`src/rtl/operand_a_sequencer.sv`:
```
// operand_a_sequencer: multicycle controller for the ALU operand-A path.
// Fetches operand A from the register file or the wait-stated memory port,
// then drives the mux select and the operand-A load strobe.
// Optional feature: define OPA_TIMEOUT_EN to add the memory-wait counter and
// the ERROR state. Without it, MEM waits indefinitely and err is tied to 0.
module operand_a_sequencer #(
    parameter int TIMEOUT_CYCLES = 15
) (
    input  logic clk,
    input  logic reset_n,
    input  logic start,
    input  logic op_mem,
    input  logic mem_ack,
    output logic reg_rd_en,
    output logic mem_req,
    output logic muxAControl,
    output logic a_load,
    output logic busy,
    output logic done,
    output logic err
);

    // Reject an illegal timeout at elaboration time.
    if (TIMEOUT_CYCLES < 1) begin : g_bad_timeout
        $error("operand_a_sequencer: TIMEOUT_CYCLES must be >= 1");
    end

`ifdef OPA_TIMEOUT_EN
    typedef enum logic [2:0] {
        IDLE  = 3'd0,
        REG   = 3'd1,
        MEM   = 3'd2,
        LOAD  = 3'd3,
        DONE  = 3'd4,
        ERROR = 3'd5
    } state_t;

    localparam int CNT_W = $clog2(TIMEOUT_CYCLES + 1);
    localparam logic [CNT_W-1:0] CNT_MAX  = CNT_W'(TIMEOUT_CYCLES);
    // Counter value seen in the last permitted MEM cycle.
    localparam logic [CNT_W-1:0] CNT_LAST = CNT_W'(TIMEOUT_CYCLES - 1);

    logic [CNT_W-1:0] wait_cnt;
`else
    typedef enum logic [2:0] {
        IDLE  = 3'd0,
        REG   = 3'd1,
        MEM   = 3'd2,
        LOAD  = 3'd3,
        DONE  = 3'd4
    } state_t;
`endif

    state_t state;

    // State register with Moore outputs registered alongside the next state.
    always_ff @(posedge clk or negedge reset_n) begin
        if (!reset_n) begin
            state       <= IDLE;
            reg_rd_en   <= 1'b0;
            mem_req     <= 1'b0;
            muxAControl <= 1'b0;
            a_load      <= 1'b0;
            busy        <= 1'b0;
            done        <= 1'b0;
            err         <= 1'b0;
`ifdef OPA_TIMEOUT_EN
            wait_cnt    <= '0;
`endif
        end else begin
            // Single-cycle strobes default low; busy and the mux select hold.
            reg_rd_en <= 1'b0;
            mem_req   <= 1'b0;
            a_load    <= 1'b0;
            done      <= 1'b0;
            err       <= 1'b0;
            case (state)
                IDLE: begin
                    if (start) begin
                        busy <= 1'b1;
                        if (op_mem) begin
                            state       <= MEM;
                            mem_req     <= 1'b1;
                            muxAControl <= 1'b0;
`ifdef OPA_TIMEOUT_EN
                            wait_cnt    <= '0;
`endif
                        end else begin
                            state       <= REG;
                            reg_rd_en   <= 1'b1;
                            muxAControl <= 1'b1;
                        end
                    end
                end
                REG: begin
                    state  <= LOAD;
                    a_load <= 1'b1;
                end
                MEM: begin
`ifdef OPA_TIMEOUT_EN
                    // Saturating count of MEM cycles spent so far.
                    if (wait_cnt != CNT_MAX) begin
                        wait_cnt <= wait_cnt + CNT_W'(1);
                    end
                    // An ack in the last permitted cycle still wins over the timeout.
                    if (mem_ack) begin
                        state  <= LOAD;
                        a_load <= 1'b1;
                    end else if (wait_cnt >= CNT_LAST) begin
                        state <= ERROR;
                        done  <= 1'b1;
                        err   <= 1'b1;
                    end else begin
                        mem_req <= 1'b1;
                    end
`else
                    if (mem_ack) begin
                        state  <= LOAD;
                        a_load <= 1'b1;
                    end else begin
                        mem_req <= 1'b1;
                    end
`endif
                end
                LOAD: begin
                    state <= DONE;
                    done  <= 1'b1;
                end
                DONE: begin
                    state <= IDLE;
                    busy  <= 1'b0;
                end
`ifdef OPA_TIMEOUT_EN
                ERROR: begin
                    state <= IDLE;
                    busy  <= 1'b0;
                end
`endif
                default: begin
                    state <= IDLE;
                    busy  <= 1'b0;
                end
            endcase
        end
    end

endmodule

```
`config.mk`:
```
export PLATFORM = asap7
export DESIGN_NAME = operand_a_sequencer
export DESIGN_NICKNAME = d
export VERILOG_FILES = /design/src/rtl/operand_a_sequencer.sv
export SDC_FILE = /design/constraint.sdc
export NUM_CORES = 1
export LEC_CHECK = 0
export ABC_AREA = 1
export BUFFER_PORTS_ARGS = -buffer_cell BUFx2_ASAP7_75t_R
export CORE_AREA = 1 1 5.1 5.3
export CORNER = WC
export CTS_BUF_LIST = BUFx4_ASAP7_75t_R BUFx8_ASAP7_75t_R BUFx16f_ASAP7_75t_R
export DETAILED_ROUTE_END_ITERATION = 16
export DIE_AREA = 0 0 6.1 6.3
export PLACE_DENSITY = 0.68
export SLEW_MARGIN = 30
export SYNTH_ARGS = -nofsm -noshare
export SYNTH_HDL_FRONTEND = slang
export SYNTH_SLANG_ARGS = --single-unit
```
`constraint.sdc`:
```
# times in ps, capacitances in fF
create_clock -name clk -period 245 [get_ports clk]
set_clock_uncertainty 5 [all_clocks]
set_input_delay 49 -clock clk [delete_from_list [all_inputs] [get_ports clk]]
set_output_delay 49 -clock clk [all_outputs]
set_load 1 [all_outputs]
```
==> flow_results.org, run 1 <==
** Drt
- After detailed routing, the number of remaining DRC violations is 0.
- The count of nets left with antenna violations once routing finished came out at 0.
- Vias per cell :: 4.330
- Post-detailed-route wirelength per cell :: 0.9652 um
- First drt pass iteration count :: 2
- Via count :: 498
- Initial detailed-routing violation count :: 3
- After detailed routing, the total wire length is 111 um.

** Clocking
- For the worst-skew pair, the clock arrives at the later sink with an insertion delay of 66 ps.
- The clock passes through at most 2 buffers.
- After clock tree synthesis, the clock-pin slew on the worst setup and hold paths is 21 ps.
- TritonCTS created 3 clock buffers.
- TritonCTS built the clock tree.
- CTS saw 9 sinks.
- In this run the number of H-tree levels came out at 1.
- CTS Root Cell :: BUFx4_ASAP7_75t_R

** Floorplan
- Floorplan die area :: 38.43 um^2
- From bottom edge to top edge, the die measures 6.300 um.
- In this run the horizontal extent of the chip is 6.100 um.
- The initialized floorplan defines 15 standard-cell rows.
- For this configuration, the core starts out at a cell density of 41.96%.
- Core region area :: 16.40 um^2
- 12 I/O pins were placed.

** Synth
- Sequential cells were found to cover 49.58% of the synthesized design area.
- Area of the mapped netlist :: 6.882 um^2
- Arithmetic-cell share of the synthesized area counting full adders, half adders and majority gates :: 0%
- Largest family of logic cells by synthesized area :: simple AND/OR/NAND/NOR gates
- Count of warnings emitted by yosys :: 1
- Number of standard cells after synthesis :: 48
- The netlist uses 18 different library cells.
- Among all flip-flop cells after synthesis, the most frequent one is DFFASRHQNx1_ASAP7_75t_R.
- Of all flip-flops after synthesis, the portion carrying an async set or reset was 100.0%.
- Register bit total from synthesis :: 9
- Dividing the synthesized area by the synthesized cell count gives 0.1434 um^2.
- The synthesized netlist devotes 8.051% of its cell area to compound gates.
- Basic-gate share of the synthesized area counting and, or, nand and nor cells :: 31.78%
- After Yosys synthesis, XOR and XNOR cells account for 0% of the synthesized area.

** STA
- Fmax :: 3.619 GHz
- Max-Slew Margin vs Limit :: 75.69%
- Unrepaired setup endpoints after global routing :: true
- At the pin with the least slew margin, the transition time is 77.79 ps.
- Pins over their slew limit :: 0
- Setup WS post-layout :: -31.28 ps
- Number of setup violations in the final report :: 15
- Of the available clock period, the critical path in the final layout requires 112.8%.
- Final period demand of the worst path :: 276.3 ps
- Final-report hold violation count :: 0

** Global route
- The total overflow left after global routing is 0.
- Global-route wire length before repair :: 186 um
- Number of global-route vias before repair :: 519
- Maximum number of pins on one net before global-route repair :: 10
- GRT Util Overall :: 3.937%

** Placed design
- Timing analysis after detailed placement gives a worst setup slack of -39.13 ps.
- Weighted congestion reported at the end of routability-driven placement :: 0.4600
- Count of buffers inserted at the top-level ports :: 10
- Post-DP HPWL :: 83.50 um

** Worst setup path
- For the worst flop-to-flop path, the logic depth is 5.
- Startpoint class of the critical path :: flip-flop
- Crit Reg-Reg Startpoint :: state[2]
- In this run the worst path has a maximum fanout of 3.
- Setup CP Type :: flip-flop to flip-flop
- STA classifies the critical path endpoint as a flip-flop.
- Data arrives at the worst endpoint at 309 ps.
- Slack of the worst reg-to-reg path :: -31 ps
- Endpoint of the most critical register-to-register path :: state[0]
- Critical path required time :: 278 ps

** Power and ir drop
- The completed layout was analyzed and its total power is 0.2350 mW.
- Worst voltage drop across the vdd grid :: 0.006051 V
- In this run the static leakage power is 108.5 nW.
- Power density of the placed cells :: 21720 nW/um^2

** Min path
- Start point of the worst hold path :: op_mem
- For hold timing, the worst endpoint is muxAControl.
- Hold Path Stages :: 2
- Type of the most critical hold path :: input port to flip-flop

** Final layout
- Highest-count cells in the layout ignoring fill and taps :: BUFx2_ASAP7_75t_R, INVx1_ASAP7_75t_R, BUFx3_ASAP7_75t_R
- Of the cells placed in the final design, the portion with a size suffix greater than 1 is 47.06%.
- Post-layout nets :: 91
- In the final layout, the multi-input gates occupy 2.931 um^2.
- Across the whole layout, storage elements account for 3.412 um^2.
- The library cell used most frequently in the layout, excluding fill and tap cells, is BUFx2_ASAP7_75t_R.
- Total inserted antenna cells :: 0
- Fillcell total :: 107
- Area growth syn-to-layout :: 57.20%

** Job
- Number of maximum-capacitance constraint violations :: 0

** Run status
- The checks that failed: negative setup slack.
- The flow ran to the end, but the final reports show violations.
## worst max-delay path by stage
stage	from	endpoint	depth (start not counted)
floorplan	state[2]	state[0]	5
global placement	state[1]	state[0]	4
detailed placement	state[1]	state[0]	4
CTS	state[2]	state[0]	5
global route	state[2]	state[0]	5
finish	state[2]	state[0]	5
## report_power, final
group          internal [mW]  switching [mW]
logic                 0.0727          0.0649
registers             0.0541         0.00887
clock network         0.0227          0.0116
## final cells by class
| type | count | area share [%] |
|---|---|---|
| multi-input cells | 24 | 27.09 |
| well taps | 30 | 8.086 |
| clock buffers | 4 | 3.774 |
| tie cells | 10 | 4.043 |
| inverters | 12 | 5.256 |
| repair buffers | 26 | 20.22 |
| flip-flops and latches | 9 | 31.54 |
## flip-flops by register name, summed over array words and instances (netlist names)
name         flops
a_load           1
busy             1
done             1
mem_req          1
muxAControl      1
reg_rd_en        1
state            3
## synth_stat cells (2+ instances only)
library cell,number,area share (%)
NOR3x1_ASAP7_75t_R,2,4.7
DFFASRHQNx1_ASAP7_75t_R,9,50
NOR2x1_ASAP7_75t_R,4,5.1
INVx1_ASAP7_75t_R,10,6.4
AND2x2_ASAP7_75t_R,3,3.8
NAND3x1_ASAP7_75t_R,2,4.7
OAI21x1_ASAP7_75t_R,3,5.1
NAND2x1_ASAP7_75t_R,4,5.1
NOR2x2_ASAP7_75t_R,2,4.2
## critical path, stage by stage (launching register included)
cell                     delay, ps
DFFASRHQNx1_ASAP7_75t_R        111
INVx3_ASAP7_75t_R               29
BUFx6f_ASAP7_75t_R              33
NOR3x2_ASAP7_75t_R              22
NOR3x1_ASAP7_75t_R              30
NOR2x2_ASAP7_75t_R              18
## per-layer routing
layer / vias up / GRT usage, % / wire [um] / part of all wire, %
M2: 272 / 7.292 / 38 / 34
M5: 0 / 2.829 / 6 / 5.4
M4: 7 / 1.835 / 8 / 7.2
M1: 200 / - / - / -
M6: 0 / 0 / 0 / 0
M3: 19 / 7.486 / 58 / 52
M7: - / 0 / 0 / 0
## cells by family (layout without fill, tap and decap cells)
kind of cell / Yosys count / in the layout
and+or+nand+nor: 19 / 19
buffers and inverters: 13 / 42
DFF: 9 / 9
AOI/OAI and AO/OA: 5 / 5
other: 2 / 10
## metrics by stage
step	cells	hold WS (ps)	util, %	TNS (ps)	area (um^2)
CTS	113	2.561	64.62	-217.0	10.60
global placement	102	49.52	57.07	-180.4	9.360
detailed placement	102	50.27	57.07	-196.3	9.360
global route	115	2.790	65.96	-303.0	10.82
floorplan	56	15.75	-	-108.0	7.232
finish	115	1.855	65.96	-224.1	10.82
## repair_timing
item                       4_1_cts  5_1_grt
hold endpoints to repair         9        0
resized for setup                8        2
pin swaps                        4        6
hold buffers                     2        0
setup buffers                    5        2
setup endpoints to repair       15       15
Power figures use the tool's default switching activity.
==> run 2: changes to the inputs <==
--- a/config.mk
+++ b/config.mk
@@ -13,6 +13,7 @@
 export DETAILED_ROUTE_END_ITERATION = 16
 export DIE_AREA = 0 0 6.1 6.3
 export PLACE_DENSITY = 0.68
+export SETUP_SLACK_MARGIN = 15.0
 export SLEW_MARGIN = 30
 export SYNTH_ARGS = -nofsm -noshare
 export SYNTH_HDL_FRONTEND = slang
==> run 2 against run 1 <==
The flow still finishes with violations (negative setup slack). Wire length is 0.90% higher. Cell area fell by 1.2%. Clock-buffer cell count did not move. Clock power hardly changed. Sequential power is essentially flat. Non-clock buffer count is 1 lower. Utilization is 0.80 points lower. Maximum frequency fell by 0.16%. Die area unchanged. Flip-flop and latch count unchanged. Critical path depth unchanged. Largest power group unchanged.
==> flow_results.org, run 2 (synthesized netlist as in run 1, its figures left out) <==
** STA
- Number of setup violations in the final report :: 15
- Measured against its own limit, the worst slew margin works out to 75.40%.
- Final period util :: 112.9%
- Setup repair after global routing could not meet its margin everywhere.
- Worst Hold Slack :: 3.676 ps
- Final-report hold violation count :: 0
- Fmax :: 3.614 GHz
- Pins over their slew limit :: 0
- Once routing completed, OpenROAD measured the worst setup slack at -31.72 ps.
- Slew @ Worst Pin :: 78.73 ps
- For the final routed database, the setup TNS stands at -220.3 ps.
- Final period demand of the worst path :: 276.7 ps

** Floorplan
- Once the floorplan was initialized, standard cells occupied 41.96% of the core.
- The die is 6.300 um tall.
- The floorplan step set the die width to 6.100 um.
- During I/O placement, the number of pins put on the boundary was 12.
- The floorplan step defined a die boundary enclosing 38.43 um^2.
- The floorplan has 15 rows.
- After floorplanning, the core was sized to cover 16.40 um^2.

** Worst setup path
- Among all stages on the critical path, the largest delay is contributed by DFFASRHQNx1_ASAP7_75t_R.
- The worst setup path is of the flip-flop to flip-flop kind.
- Crit Reg-Reg Startpoint :: state[2]
- CP Cell Sequence :: INVx3 > BUFx6f > NOR3x2 > NOR3x1 > NOR2x2
- Kind of end point of the critical path :: flip-flop
- Slack of the worst reg-to-reg path :: -32 ps
- The largest single stage delay on the critical path is 111 ps.
- The endpoint identified for the worst register-to-register timing path is state[0].
- At the worst endpoint, the arrival time is 309 ps.
- Data on the critical path is required at its endpoint by 278 ps.
- Crit Path Max Fanout :: 3
- Startpoint class of the critical path :: flip-flop
- Register-to-Register Path Depth :: 5

** Drt
- Total length of routed wires :: 112 um
- For this run, the detailed router's first-pass iteration total came to 1.
- Antenna Violating Nets Remaining :: 0
- Dividing the detail-routed wire length by the instance count gives 0.9825 um.
- Via count :: 499
- In the routed design, unresolved DRC markers number 0.
- Initial detailed-routing violation count :: 0
- Using the TritonRoute via totals, the vias-per-cell ratio works out to 4.377.

** Final layout
- Layout cell share with drive strength beyond 1 :: 46.43%
- In the layout the commonest cells are BUFx2_ASAP7_75t_R, INVx1_ASAP7_75t_R, BUFx3_ASAP7_75t_R.
- The repair_antennas step left the layout with diodes totalling 0.
- Register containing the most flip-flops in the final layout :: state
- Post-layout nets :: 90
- Max reg flops :: 3
- Most common cell after layout, fill and taps aside :: BUFx2_ASAP7_75t_R
- Area growth syn-to-layout :: 55.29%

** Clocking
- Number of buffers created by CTS :: 3
- Later-pin clock latency in the skew report :: 67 ps
- CTS tree :: built
- After clock tree synthesis, the clock-pin slew on the worst setup and hold paths is 22 ps.
- Clock tree synthesis selected as its root buffer the cell BUFx4_ASAP7_75t_R.
- Counting every sink on the clock net gives 9.
- No sink is reached through more buffers than the 2 on the longest clock path.
- Level count of the clock H-tree :: 1

** Min path
- For hold timing, the worst endpoint is muxAControl.
- The startpoint identified for the worst hold timing path is op_mem.
- The worst hold path passes through 2 cells.
- Type of the most critical hold path :: input port to flip-flop

** Global route
- Entering global routing, the biggest net connects 10 pins.
- GRT Util Overall :: 4.438%
- Number of global-route vias before repair :: 525
- Global routing finished with a remaining overflow of 0.
- The first global-routing pass estimated 202 um of wire.

** Placed design
- Buffers placed on the I/O ports in this run total 10.
- Weighted congestion reported at the end of routability-driven placement :: 0.4588
- Post-DP HPWL :: 84.60 um

** Run status
- The checks that failed: negative setup slack.
- Result of the run :: finished with violations

** Job
- Number of maximum-capacitance constraint violations :: 0

** Power and ir drop
- Pleak :: 105.5 nW
- Across the VDD grid, the largest voltage drop is 0.005409 V.
- Dividing total power by cell area gives a power density of 21750 nW/um^2.
run 2: per-layer routing:
layer | track usage [%] | wire length, um
M2 | 7.596 | 36
M7 | 0 | 0
M4 | 1.835 | 9
M3 | 8.218 | 56
M6 | 0 | 0
M5 | 4.353 | 10
run 2: layout make-up:
| cell class | instances | area, um^2 |
|---|---|---|
| inverters | 12 | 0.5686 |
| well taps | 30 | 0.8748 |
| repair buffers | 25 | 2.114 |
| tie cells | 10 | 0.4374 |
| clock buffers | 4 | 0.4082 |
| multi-input cells | 24 | 2.872 |
| flip-flops and latches | 9 | 3.412 |
| fillers | 93 | 5.715 |
run 2: metrics by stage:
stage	setup slack [ps]	utilization (%)	cell area (um^2)	std cells	power (mW)
floorplan	-36.43	-	7.232	56	0.1398
global placement	-38.19	57.07	9.360	102	0.1727
detailed placement	-39.56	57.07	9.360	102	0.1740
CTS	-36.21	63.73	10.45	112	0.2262
global route	-38.00	65.16	10.69	114	0.2416
finish	-31.72	65.16	10.69	114	0.2325
run 2: where the power goes:
group          switching, mW  internal [mW]  total [mW]
Clock                 0.0119         0.0227      0.0346
Sequential           0.00882         0.0541      0.0629
Combinational         0.0645         0.0704       0.135
Total                 0.0852          0.147       0.232
run 2: critical path, delay by kind of cell, from the launching register on:
family        cells  cell delay (ps)
buf+inv           2               59
flops             1              111
simple gates      3               70
run 2: how the worst max path moves through the flow:
stage / from / end / slack (ps) / depth (start not counted)
finish: state[2] / state[0] / -32 / 5
global route: state[2] / state[0] / -38 / 4
detailed placement: state[1] / state[0] / -40 / 4
global placement: state[1] / state[0] / -38 / 4
floorplan: state[2] / state[0] / -36 / 5
CTS: state[2] / state[0] / -36 / 5
run 2: timing repair:
| action | in CTS | in global routing |
|---|---|---|
| gates resized for setup | 7 | 1 |
| setup endpoints to repair | 15 | 15 |
| endpoints found under the hold margin | 9 | 0 |
| hold buffers | 2 | 0 |
| setup buffers | 4 | 2 |
| pin swaps | 2 | 3 |
==> run 3: changes to the inputs <==
--- a/config.mk
+++ b/config.mk
@@ -12,6 +12,7 @@
 export CTS_BUF_LIST = BUFx4_ASAP7_75t_R BUFx8_ASAP7_75t_R BUFx16f_ASAP7_75t_R
 export DETAILED_ROUTE_END_ITERATION = 16
 export DIE_AREA = 0 0 6.1 6.3
+export GPL_TIMING_DRIVEN = 0
 export PLACE_DENSITY = 0.68
 export SETUP_SLACK_MARGIN = 15.0
 export SLEW_MARGIN = 30
==> run 3 against run 2 <==
The flow still finishes with violations (negative setup slack). Utilization down 0.80 points. Hold slack worse by 1.7 ps. Critical path type unchanged. Register-to-register slack worse by 5 ps. Critical endpoint is now mem_req. Die area unchanged. Combinational power about the same. Cell area down 1.2%.
==> flow_results.org, run 3 (synthesized netlist as in run 1, its figures left out) <==
** Worst setup path
- On the worst path, the slowest cell contributes a delay of 99 ps.
- Across all register-to-register paths, the minimum setup slack is -37 ps.
- CP dominant cell by count :: BUFx3_ASAP7_75t_R
- Data arrives at the worst endpoint at 314 ps.
- Top delay family on crit path :: flip-flops
- The worst setup path is launched from a flip-flop.
- The number of cells on the worst reg-to-reg path is 5.
- Kind of end point of the critical path :: flip-flop
- The setup path with the least slack is of type flip-flop to flip-flop.
- Count of buffer and inverter cells on the critical path :: 2
- Crit Path Max Fanout :: 3
- Crit Reg-Reg Startpoint :: state[2]
- Critical path required time :: 278 ps
- CP Cell Sequence :: BUFx3 > AND2x4 > NAND2x2 > BUFx3 > OAI21x1
- In this run the critical register-to-register path is captured at mem_req.
- Among all stages on the critical path, the largest delay is contributed by DFFASRHQNx1_ASAP7_75t_R.

** Min path
- The startpoint identified for the worst hold timing path is op_mem.
- Hold Path Stages :: 2
- The min-delay analysis places its worst path in the category input port to flip-flop.
- The path with the worst hold slack has its endpoint at muxAControl.

** Global route
- The first global-routing pass estimated 189 um of wire.
- Number of global-route vias before repair :: 497
- The total overflow left after global routing is 0.
- Global routing used 4.071% of the available tracks.
- Maximum number of pins on one net before global-route repair :: 10

** Run status
- Violations in the final reports :: negative setup slack
- The flow ran to the end, but the final reports show violations.

** STA
- Number of setup violations in the final report :: 13
- The worst pin sits at a relative slew slack of 80.81%.
- The worst path uses 115.0% of the clock period.
- Accumulated negative setup slack :: -249.2 ps
- The number of endpoints with negative hold slack in the final report was 0.
- Setup repair after global routing could not meet its margin everywhere.
- Fmax :: 3.550 GHz
- The final number of max-transition violations was 0.
- Slew @ Worst Pin :: 61.41 ps
- Final period demand of the worst path :: 281.7 ps
- Setup WS post-layout :: -36.70 ps

** Floorplan
- For this configuration, the core starts out at a cell density of 41.96%.
- The core region is 16.40 um^2.
- Measured along the y axis, the die boundary spans 6.300 um.
- The die covers 38.43 um^2.
- Measured along the x axis, the die boundary spans 6.100 um.
- I/O pin count :: 12
- The initialized floorplan defines 15 standard-cell rows.

** Drt
- After detailed routing, the wire length on M2 is 31 um.
- After detailed routing, the number of remaining DRC violations is 0.
- In this run, the number of DRC markers left after iteration 0 of detailed routing was 1.
- Across all layers, the routed design uses 482 vias.
- M3 Routed Length :: 54 um
- Antenna Violating Nets Remaining :: 0
- Dividing the detail-routed via count by the number of cells gives 4.382.
- In the detailed route, the total length drawn on M4 is 8 um.
- The pre-antenna-repair detailed-routing pass consisted of 2 iterations.
- Dividing the detail-routed wire length by the instance count gives 0.9455 um.
- Wires add up to 104 um.

** Final layout
- The top cell types in the final layout, fill and taps aside, are INVx1_ASAP7_75t_R, BUFx2_ASAP7_75t_R, DFFASRHQNx1_ASAP7_75t_R, TIEHIx1_ASAP7_75t_R, BUFx3_ASAP7_75t_R.
- Cells with a size suffix above 1 make up 46.25% of the layout.
- Fill cells in the final layout number 91.
- Total inserted antenna cells :: 0
- Register containing the most flip-flops in the final layout :: state
- At the end of the flow, the number of nets in the layout was 86.
- Max reg flops :: 3
- Compared with the post-synthesis result, the final layout area differs by 53.38%.
- Excluding fillers, the count of instances in the completed layout stands at 110.

** Power and ir drop
- For this design the static power due to leakage is 102.1 nW.
- Across the VDD grid, the largest voltage drop is 0.005823 V.
- Power density of the placed cells :: 21550 nW/um^2

** Clocking
- The tree is rooted in a BUFx4_ASAP7_75t_R.
- Later-pin clock latency in the skew report :: 66 ps
- The longest clock path from root to sink contains 2 buffers.
- TritonCTS built the clock tree.
- In this run the number of H-tree levels came out at 1.
- TritonCTS Sinks :: 9
- In this run, CTS created clock tree buffers numbering 3.
- Register clock-pin slew on the reported worst setup and hold paths :: 21 ps

** Placed design
- Worst setup timing slack at the placement stage :: -51.76 ps
- Buffers placed on the I/O ports in this run total 10.
- Detailed placement finished with a half-perimeter wire length of 80.60 um.
- Counting tap cells, the placed design contains a total of 96 instances.
- The congestion estimate from routability-driven global placement came to 0.4573.

** Job
- Number of maximum-capacitance constraint violations :: 0
-- run 3: layer usage --
| layer | GRT usage (%) | vias up | part of all wire, % |
|---|---|---|---|
| M1 | - | 190 | - |
| M2 | 7.076 | 257 | 30 |
| M3 | 8.055 | 25 | 52 |
| M4 | 1.376 | 10 | 7.7 |
| M5 | 3.482 | 0 | 8.7 |
| M6 | 0 | 0 | 0 |
| M7 | 0 | - | 0 |
-- run 3: worst max path at each step --
stage | startpoint | to | depth (start not counted) | slack (ps)
floorplan | state[2] | state[0] | 5 | -36
global placement | state[2] | state[0] | 5 | -51
detailed placement | state[2] | state[0] | 5 | -52
CTS | state[2] | muxAControl | 5 | -35
global route | state[2] | muxAControl | 5 | -44
finish | state[2] | mem_req | 5 | -37
-- run 3: worst reg2reg max path: stages, from the launching register on --
cell	delay (ps)
DFFASRHQNx1_ASAP7_75t_R	99
BUFx3_ASAP7_75t_R	43
AND2x4_ASAP7_75t_R	37
NAND2x2_ASAP7_75t_R	20
BUFx3_ASAP7_75t_R	32
OAI21x1_ASAP7_75t_R	17
-- run 3: final cells by class --
class / count / area, um^2 / share of cell area [%]
plain buffers: 1 / 0.07290 / 0.6906
clock buffers: 4 / 0.4082 / 3.867
inverters: 12 / 0.5686 / 5.387
multi-input cells: 24 / 2.989 / 28.31
flip-flops and latches: 9 / 3.412 / 32.32
well taps: 30 / 0.8748 / 8.287
tie cells: 10 / 0.4374 / 4.144
repair buffers: 20 / 1.793 / 16.99
-- run 3: timing repair --
item	CTS	global route
hold endpoints to repair	9	0
endpoints found under the setup margin	15	13
pin swaps	5	1
setup buffers	8	0
resized for setup	10	1
hold buffers	2	0
-- run 3: power by group --
| part | switching [mW] | total (mW) | internal, mW |
|---|---|---|---|
| clock network | 0.0115 | 0.0342 | 0.0227 |
| logic | 0.0675 | 0.133 | 0.0651 |
| registers | 0.00650 | 0.0606 | 0.0541 |
-- run 3: through the flow --
| step | total power, mW | utilization, % | hold WS [ps] | instance area (um^2) |
|---|---|---|---|---|
| floorplan | 0.1398 | - | 15.75 | 7.232 |
| global placement | 0.1566 | 53.87 | 49.44 | 8.835 |
| detailed placement | 0.1582 | 53.87 | 50.34 | 8.835 |
| CTS | 0.2270 | 64.00 | 2.538 | 10.50 |
| global route | 0.2368 | 64.36 | 4.018 | 10.56 |
| finish | 0.2275 | 64.36 | 1.951 | 10.56 |
